==> config.mk <==
export PLATFORM = ihp-sg13g2
export DESIGN_NAME = mem_arbiter_flat
export DESIGN_NICKNAME = d
export VERILOG_FILES = /design/src/rtl/mem_arbiter_if.sv /design/src/rtl/mem_arbiter.sv /design/src/flat_wrapper.sv
export SDC_FILE = /design/constraint.sdc
export NUM_CORES = 1
export LEC_CHECK = 0
export BUFFER_PORTS_ARGS = -buffer_cell sg13g2_buf_2
export CAP_MARGIN = 20
export CELL_PAD_IN_SITES_DETAIL_PLACEMENT = 2
export CELL_PAD_IN_SITES_GLOBAL_PLACEMENT = 2
export CORE_MARGIN = 25
export CORE_UTILIZATION = 10
export DETAILED_ROUTE_END_ITERATION = 16
export GPL_ROUTABILITY_DRIVEN = 1
export HOLD_SLACK_MARGIN = 0.15
export PLACE_DENSITY = 0.95
export SLEW_MARGIN = 20
export SYNTH_ARGS = -nofsm -noshare
export SYNTH_HDL_FRONTEND = slang
export SYNTH_SLANG_ARGS = --single-unit
export TNS_END_PERCENT = 30
==> constraint.sdc <==
create_clock -name clk -period 0.8 [get_ports clk]
set_input_delay 0.04 -clock clk [delete_from_list [all_inputs] [get_ports clk]]
set_output_delay 0.04 -clock clk [all_outputs]
set_load 0.005 [all_outputs]
==> src/rtl/mem_arbiter_if.sv <==
// Bundle of the I-cache, D-cache and memory-side signals of the memory arbiter.
// The slave modport is the arbiter's view; the master modport is the caches'/memory's view.
interface mem_arbiter_if #(
  parameter int ADDR_W = 28,
  parameter int DATA_W = 128
);
  logic              ic_mem_read;
  logic [ADDR_W-1:0] ic_mem_addr;
  logic [DATA_W-1:0] ic_mem_rdata;
  logic              ic_mem_ready;

  logic              dc_mem_read;
  logic              dc_mem_write;
  logic [ADDR_W-1:0] dc_mem_addr;
  logic [DATA_W-1:0] dc_mem_wdata;
  logic [DATA_W-1:0] dc_mem_rdata;
  logic              dc_mem_ready;

  logic              mem_read;
  logic              mem_write;
  logic [ADDR_W-1:0] mem_addr;
  logic [DATA_W-1:0] mem_wdata;
  logic [DATA_W-1:0] mem_rdata;
  logic              mem_ready;

  logic              arb_busy;

  // Handshake: a cache raises its read/write request and holds it, with address/data
  // stable, until its *_mem_ready pulses for one cycle; memory completes the granted
  // transfer by pulsing mem_ready while mem_read or mem_write is high.
  modport slave (
    input  ic_mem_read, ic_mem_addr,
    input  dc_mem_read, dc_mem_write, dc_mem_addr, dc_mem_wdata,
    input  mem_rdata, mem_ready,
    output ic_mem_rdata, ic_mem_ready,
    output dc_mem_rdata, dc_mem_ready,
    output mem_read, mem_write, mem_addr, mem_wdata,
    output arb_busy
  );

  modport master (
    output ic_mem_read, ic_mem_addr,
    output dc_mem_read, dc_mem_write, dc_mem_addr, dc_mem_wdata,
    output mem_rdata, mem_ready,
    input  ic_mem_rdata, ic_mem_ready,
    input  dc_mem_rdata, dc_mem_ready,
    input  mem_read, mem_write, mem_addr, mem_wdata,
    input  arb_busy
  );
endinterface

==> src/rtl/mem_arbiter.sv <==
// Two-requester (I-cache / D-cache) round-robin arbiter in front of a single line-wide memory port.
// A grant is registered, held for one whole transfer, and followed by a one-cycle DONE bubble.
module mem_arbiter #(
  parameter int ADDR_W = 28,
  parameter int DATA_W = 128
) (
  input  logic       clk,
  input  logic       proc_reset,
  mem_arbiter_if.slave bus,
  output logic [1:0] state_dbg,
  output logic       last_grant_dbg
);

  typedef enum logic [1:0] {
    IDLE    = 2'd0,
    GRANT_I = 2'd1,
    GRANT_D = 2'd2,
    DONE    = 2'd3
  } state_t;

  localparam logic LG_I = 1'b0;
  localparam logic LG_D = 1'b1;

  state_t state;
  state_t arb_next;
  logic   last_grant;
  logic   ic_req;
  logic   dc_req;

  assign ic_req = bus.ic_mem_read;
  assign dc_req = bus.dc_mem_read | bus.dc_mem_write;

  // On a tie the requester that was not served last wins; reset leaves last_grant at I,
  // so the first tie goes to D.
  always_comb begin
    arb_next = IDLE;
    if (ic_req && dc_req) begin
      arb_next = (last_grant == LG_I) ? GRANT_D : GRANT_I;
    end else if (ic_req) begin
      arb_next = GRANT_I;
    end else if (dc_req) begin
      arb_next = GRANT_D;
    end
  end

  always_ff @(posedge clk or posedge proc_reset) begin
    if (proc_reset) begin
      state      <= IDLE;
      last_grant <= LG_I;
    end else begin
      case (state)
        IDLE, DONE: state <= arb_next;
        GRANT_I: begin
          if (bus.mem_ready) begin
            state      <= DONE;
            last_grant <= LG_I;
          end else if (!ic_req) begin
            state <= IDLE;
          end
        end
        GRANT_D: begin
          if (bus.mem_ready) begin
            state      <= DONE;
            last_grant <= LG_D;
          end else if (!dc_req) begin
            state <= IDLE;
          end
        end
        default: state <= IDLE;
      endcase
    end
  end

  // Memory strobes follow the granted requester combinationally so a dropped request
  // or an asynchronous reset removes them within the same cycle.
  always_comb begin
    bus.mem_read  = 1'b0;
    bus.mem_write = 1'b0;
    bus.mem_addr  = {ADDR_W{1'b0}};
    bus.mem_wdata = {DATA_W{1'b0}};
    case (state)
      GRANT_I: begin
        bus.mem_read = bus.ic_mem_read;
        bus.mem_addr = bus.ic_mem_addr;
      end
      GRANT_D: begin
        bus.mem_write = bus.dc_mem_write;
        bus.mem_read  = bus.dc_mem_read & ~bus.dc_mem_write;
        bus.mem_addr  = bus.dc_mem_addr;
        bus.mem_wdata = bus.dc_mem_wdata;
      end
      default: ;
    endcase
  end

  assign bus.ic_mem_ready = bus.mem_ready & (state == GRANT_I);
  assign bus.dc_mem_ready = bus.mem_ready & (state == GRANT_D);
  assign bus.ic_mem_rdata = bus.mem_rdata;
  assign bus.dc_mem_rdata = bus.mem_rdata;
  assign bus.arb_busy     = (state != IDLE);

  assign state_dbg      = state;
  assign last_grant_dbg = last_grant;

endmodule

==> src/flat_wrapper.sv <==
// flat-port wrapper written by rule: the top's interface ports become plain ports
module mem_arbiter_flat 
#(
  parameter int ADDR_W = 28,
  parameter int DATA_W = 128
)
  (clk, proc_reset, state_dbg, last_grant_dbg, bus_ic_mem_read, bus_ic_mem_addr, bus_dc_mem_read, bus_dc_mem_write, bus_dc_mem_addr, bus_dc_mem_wdata, bus_mem_rdata, bus_mem_ready, bus_ic_mem_rdata, bus_ic_mem_ready, bus_dc_mem_rdata, bus_dc_mem_ready, bus_mem_read, bus_mem_write, bus_mem_addr, bus_mem_wdata, bus_arb_busy);
  mem_arbiter_if #(.ADDR_W(ADDR_W), .DATA_W(DATA_W)) bus_i ();
  input  logic clk;
  input  logic proc_reset;
  output logic [1:0] state_dbg;
  output logic last_grant_dbg;
  input wire logic [$bits(bus_i.ic_mem_read)-1:0] bus_ic_mem_read;
  input wire logic [$bits(bus_i.ic_mem_addr)-1:0] bus_ic_mem_addr;
  input wire logic [$bits(bus_i.dc_mem_read)-1:0] bus_dc_mem_read;
  input wire logic [$bits(bus_i.dc_mem_write)-1:0] bus_dc_mem_write;
  input wire logic [$bits(bus_i.dc_mem_addr)-1:0] bus_dc_mem_addr;
  input wire logic [$bits(bus_i.dc_mem_wdata)-1:0] bus_dc_mem_wdata;
  input wire logic [$bits(bus_i.mem_rdata)-1:0] bus_mem_rdata;
  input wire logic [$bits(bus_i.mem_ready)-1:0] bus_mem_ready;
  output wire logic [$bits(bus_i.ic_mem_rdata)-1:0] bus_ic_mem_rdata;
  output wire logic [$bits(bus_i.ic_mem_ready)-1:0] bus_ic_mem_ready;
  output wire logic [$bits(bus_i.dc_mem_rdata)-1:0] bus_dc_mem_rdata;
  output wire logic [$bits(bus_i.dc_mem_ready)-1:0] bus_dc_mem_ready;
  output wire logic [$bits(bus_i.mem_read)-1:0] bus_mem_read;
  output wire logic [$bits(bus_i.mem_write)-1:0] bus_mem_write;
  output wire logic [$bits(bus_i.mem_addr)-1:0] bus_mem_addr;
  output wire logic [$bits(bus_i.mem_wdata)-1:0] bus_mem_wdata;
  output wire logic [$bits(bus_i.arb_busy)-1:0] bus_arb_busy;
  assign bus_i.ic_mem_read = bus_ic_mem_read;
  assign bus_i.ic_mem_addr = bus_ic_mem_addr;
  assign bus_i.dc_mem_read = bus_dc_mem_read;
  assign bus_i.dc_mem_write = bus_dc_mem_write;
  assign bus_i.dc_mem_addr = bus_dc_mem_addr;
  assign bus_i.dc_mem_wdata = bus_dc_mem_wdata;
  assign bus_i.mem_rdata = bus_mem_rdata;
  assign bus_i.mem_ready = bus_mem_ready;
  assign bus_ic_mem_rdata = bus_i.ic_mem_rdata;
  assign bus_ic_mem_ready = bus_i.ic_mem_ready;
  assign bus_dc_mem_rdata = bus_i.dc_mem_rdata;
  assign bus_dc_mem_ready = bus_i.dc_mem_ready;
  assign bus_mem_read = bus_i.mem_read;
  assign bus_mem_write = bus_i.mem_write;
  assign bus_mem_addr = bus_i.mem_addr;
  assign bus_mem_wdata = bus_i.mem_wdata;
  assign bus_arb_busy = bus_i.arb_busy;
  mem_arbiter #(.ADDR_W(ADDR_W), .DATA_W(DATA_W)) u_core (.clk(clk), .proc_reset(proc_reset), .bus(bus_i), .state_dbg(state_dbg), .last_grant_dbg(last_grant_dbg));
endmodule
# Word level (Yosys, flattened, before mapping)
# Cells that the tools add are included.
# classes
reduce_logical	7
shifts	0
bitwise	5
n_eq_ne	7
addsub	0
n_mul	0
muxes	16
div_mod_pow	0
magnitude_cmp	0
# ops
cell	n
$mux W128	1
$pmux W28 S2	1
$mux W2	8
$ne A3 B3 Y1 const B	2
$pmux W2 S3	1
$eq A2 B2 Y1 const B	2
$ne A2 B2 Y1 const B	2
$pmux W1 S2	2
$reduce_bool A2 Y1	2
$and A1 B1 Y1	3
$mux W1	3
$reduce_and A3 Y1	1
$eq A2 B1 Y1 const B	1
$logic_not A2 Y1	1
$reduce_and A2 Y1	1
$reduce_or A2 Y1	1
$logic_and A1 B1 Y1	1
$not A1 Y1	1
$or A1 B1 Y1	1
# word_totals
wordCells	37
regBits	3
latch_bits	0
input_bits	318
rom_bits	0
n_memories	0
out_inout_bits	420
mem_bits_rw	0

# Logic depth before layout (Yosys ltp)
# depth
depth_word	5
mapped_depth	5
ltp_nobuf	3

# Worst setup path after synthesis
# OpenSTA, ideal clock, no wires.
# synth_path
path_kind	register to register
startpoint	reg u_core.state[1], in the netlist u_core.state_dbg[1]
endpoint	reg u_core.state[0], in the netlist u_core.state_dbg[0]
path_stages_with_launch	6
path_buffers	2
required_time_ps	676
arrival_time_ps	664
setup_time_ps	124
path_slack_ps	12
synth_period_minus_slack_ps	788
path_cell_list	dfrbpq_1 > nor2b_2 > buf_8 > buf_8 > nand2b_1 > o21ai_1
# synth_between
elab_chain_cells	3
word_cells_on_any_way	9
cone_classes	eq/ne (5); mux (1); reduce/logical (3)
# synth_lines
item	line	text
from (decl)	mem_arbiter.sv:24	state_t state;
from (signal assigned)	mem_arbiter.sv:52	IDLE, DONE: state <= arb_next;
$eq A2 B2 Y1, or another cell as far along	mem_arbiter.sv:51	case (state)
$reduce_or A2 Y1 or $ne A3 B3 Y1 (tied branches)	-	
$pmux W2 S3 or $reduce_and A2 Y1 (tied branches)	-	
# Parallel ways exist; a longest one is shown, timed or not.
# A chain may end at the register's enable or synchronous reset.

# Worst setup path in the final report
# layout_path
startpoint	reg u_core.state[1], in the netlist u_core.state_dbg[1]
endpoint	out bus_mem_wdata[1]
# layout_between
elab_chain_cells	2
# layout_lines
item	line	text
$eq A2 B2 Y1	mem_arbiter.sv:81	case (state)
$mux W128	mem_arbiter.sv:81	
to (decl)	flat_wrapper.sv:28	output wire logic [$bits(bus_i.mem_wdata)-1:0] bus_mem_wdata;
# Every way passes these cells.

==> metrics.txt <==
Worst-path clk slew around 0.02 ns; Residual DRC 0; Cell Area, Placed a little under 6000 µm²; post-synth top area cell buf_1; Mapped Cells approximately 500; Max clock buf depth 2; Required @ worst endpoint 0.76 ns; first-pass GRT wire length between 50,000 and 60,000 µm; largest stage delay on the critical path between 0.15 and 0.2 ns; Hold Crit Class input port to async pin; die area ~65,000 µm²; tap cells 0; buffers and inverters on the worst path 4; Netlist cell types 17; Fmax about 1.0 GHz; utilization after layout 0.219; Setup WS pre-CTS -0.0851 ns; final net count about 1,100; diode count 0; Via density around 5.3; Mapped Area 4160 µm²; H-tree depth 1; Fin. Hold Viols 0; # rows 53; Area Overhead vs Synth 114%; worst setup slack after layout -0.191 ns; Reg-to-Reg Start u_core.state_dbg[1]; Setup CP Type flip-flop to output port; initial core utilization 0.102; FILL cells 3,031; PwrDens about 1200 nW/µm²; Setup crit end kind output port; I/O Buffers between 300 and 400; min cycle time layout a little under 1 ns; total track usage 0.0781; layout cell share with drive strength beyond 1 0.542; clk_skew 0.0000186 ns; FF-to-FF setup slack -0.13 ns; maxcap violations 0; CP max-delay cell dfrbpq_2; failing checks setup timing; CTS Buf Count 3; Avg Inst Size Synth 8.55 µm²; Synth top area share 0.450; flop and latch count out of synthesis 3; max-fanout violation count 0; via count of the routed design between 3,000 and 4,000; WP depth 6; startpoint types flip-flop; ranking of synthesized cells by area buf_1 45%, and2_1 28%, a22oi_1 7.6%, buf_8 5.7%, inv_1 4.1%; vias in the first global route ~4,300; CP cell instances nor2b_2 -> buf_8 -> buf_1 -> buf_8 -> and2_1 -> buf_2; CP Capture Point bus_mem_wdata[1]; antenna-violating nets left 0; yosys warns 1; DRT iter0 DRCs around 270; DP Wirelength roughly 28,000 µm; final instance area between 8000 and 9000 µm²; delay-heaviest family, CP buffers and inverters; syn nets 805; width of the die around 250 µm; most repeated library cell on the critical path buf_8; Final setup viols 161; maximum vdd ir drop ~0.022 V; io pins ~740; routability congestion estimate a little over 0.6; R2R Path End u_core.state_dbg[1]; R2R cell count 7; Post-Route WL approximately 42,000 µm; Worst-Margin Slew between 0.15 and 0.2 ns; total grt overflow 0; DIE HEIGHT between 200 and 300 µm; clock root buffer buf_8; CTS tree done; share of the yosys chip area belonging to registers 0.0353; Slew Limit Fails 0; slew margin rel. 0.939; FF+latch area between 150 and 200 µm²; leakage approximately 2.1 µW; RSZ-0062 raised after global routing true; initial antenna violation count 0; worst skew pair latency 0.12 ns; Final Cycle Share 1.24; largest net degree at the start of global routing 9; CTS sink count 3; status finished with violations; Critical Path Start u_core.state_dbg[1]; WP data arrival approximately 0.95 ns; wire per inst about 55 µm; area of the multi-input gates around 1700 µm²; drt first pass iters 4; maximum fanout along the worst path 7; core region area approximately 41,000 µm²
metrics by stage:
stage	hold slack, ns	instances	power [µW]	TNS [ns]
3_3_place_gp	0.0800	612	7050	-3.53
3_5_place_dp	0.0800	612	7280	-4.88
6_report	0.166	754	10500	-21.93
4_1_cts	0.0811	744	9220	-23.55
2_1_floorplan	0.133	487	3440	0
5_1_grt	0.182	754	11200	-32.73
how the worst min path moves through the flow:
stage / start / endpoint / slack [ns] / cells past startpoint
detailed placement: bus_mem_rdata[116] / bus_dc_mem_rdata[116] / 0.08 / 0
finish: proc_reset / u_core.state_dbg[0] / 0.17 / 2
floorplan: bus_mem_rdata[0] / bus_dc_mem_rdata[0] / 0.13 / 1
global placement: bus_mem_rdata[116] / bus_dc_mem_rdata[116] / 0.08 / 0
global route: proc_reset / u_core.state_dbg[1] / 0.18 / 2
CTS: bus_mem_rdata[94] / bus_ic_mem_rdata[94] / 0.08 / 0
registers in the layout, summed over array words and instances (netlist names):
signal,count
u_core.last_grant_dbg,1
u_core.state_dbg,2
power by group:
group	switching [µW]	internal [µW]	total [µW]
combinational	3840	6000	9840
clock	70.7	278	350
sequential	40.8	298	339
cells by family after synthesis:
logic type | Yosys count | synth area share
simple gates | 140 | 0.306
flops | 3 | 0.0353
compound gates | 36 | 0.0909
buf+inv | 308 | 0.568
cell usage in the layout (no fill, tap or decap), drive strengths merged:
cell type,count
nand2,1
o21ai,5
or2,1
nor3,1
a21oi,2
nor2b,3
inv,32
nand2b,2
nor2,2
dlygate4sd3,129
dfrbpq,3
and2,130
buf,414
a22oi,29
Yosys cell counts:
cell type	n
nand2_1	1
buf_2	8
nor2b_2	2
o21ai_1	5
or2_1	1
dfrbpq_1	3
nor2_1	2
inv_1	31
a21oi_1	2
nor3_1	1
and2_1	130
nor2b_1	1
a22oi_1	29
buf_4	1
buf_8	10
buf_1	258
nand2b_1	2
timing repair:
item / in CTS / in global routing
setup buffers: 3 / 7
hold buffers: 125 / 4
resized for setup: 35 / 35
endpoints found under the setup margin: 161 / 161
pin swaps: 64 / 55
endpoints found under the hold margin: 257 / 7
worst register-to-register path, stage by stage (launching register included):
cell	delay [ns]
dfrbpq_2	0.18
nor2b_2	0.15
buf_8	0.13
buf_8	0.08
buf_16	0.06
buf_1	0.06
o21ai_1	0.08
o21ai_1	0.05
cell type report:
cell class,count,share of cell area
Sequential cell,3,0.0169
Timing Repair Buffer,540,0.770
Clock buffer,3,0.00794
Inverter,31,0.0191
Multi-Input combinational cell,176,0.186
Clock inverter,1,0.000611
metal layers:
metal | wire length (µm) | vias to the layer above | share of wire | global-route usage
Metal4 | 1150 | 10 | 0.027 | 0.00595
Metal3 | 17000 | 108 | 0.41 | 0.115
Metal2 | 23400 | 2109 | 0.56 | 0.199
Metal5 | 154 | - | 0.0037 | 0.00112
Metal1 | - | 1762 | - | -
(Power assumes the default switching activity.)
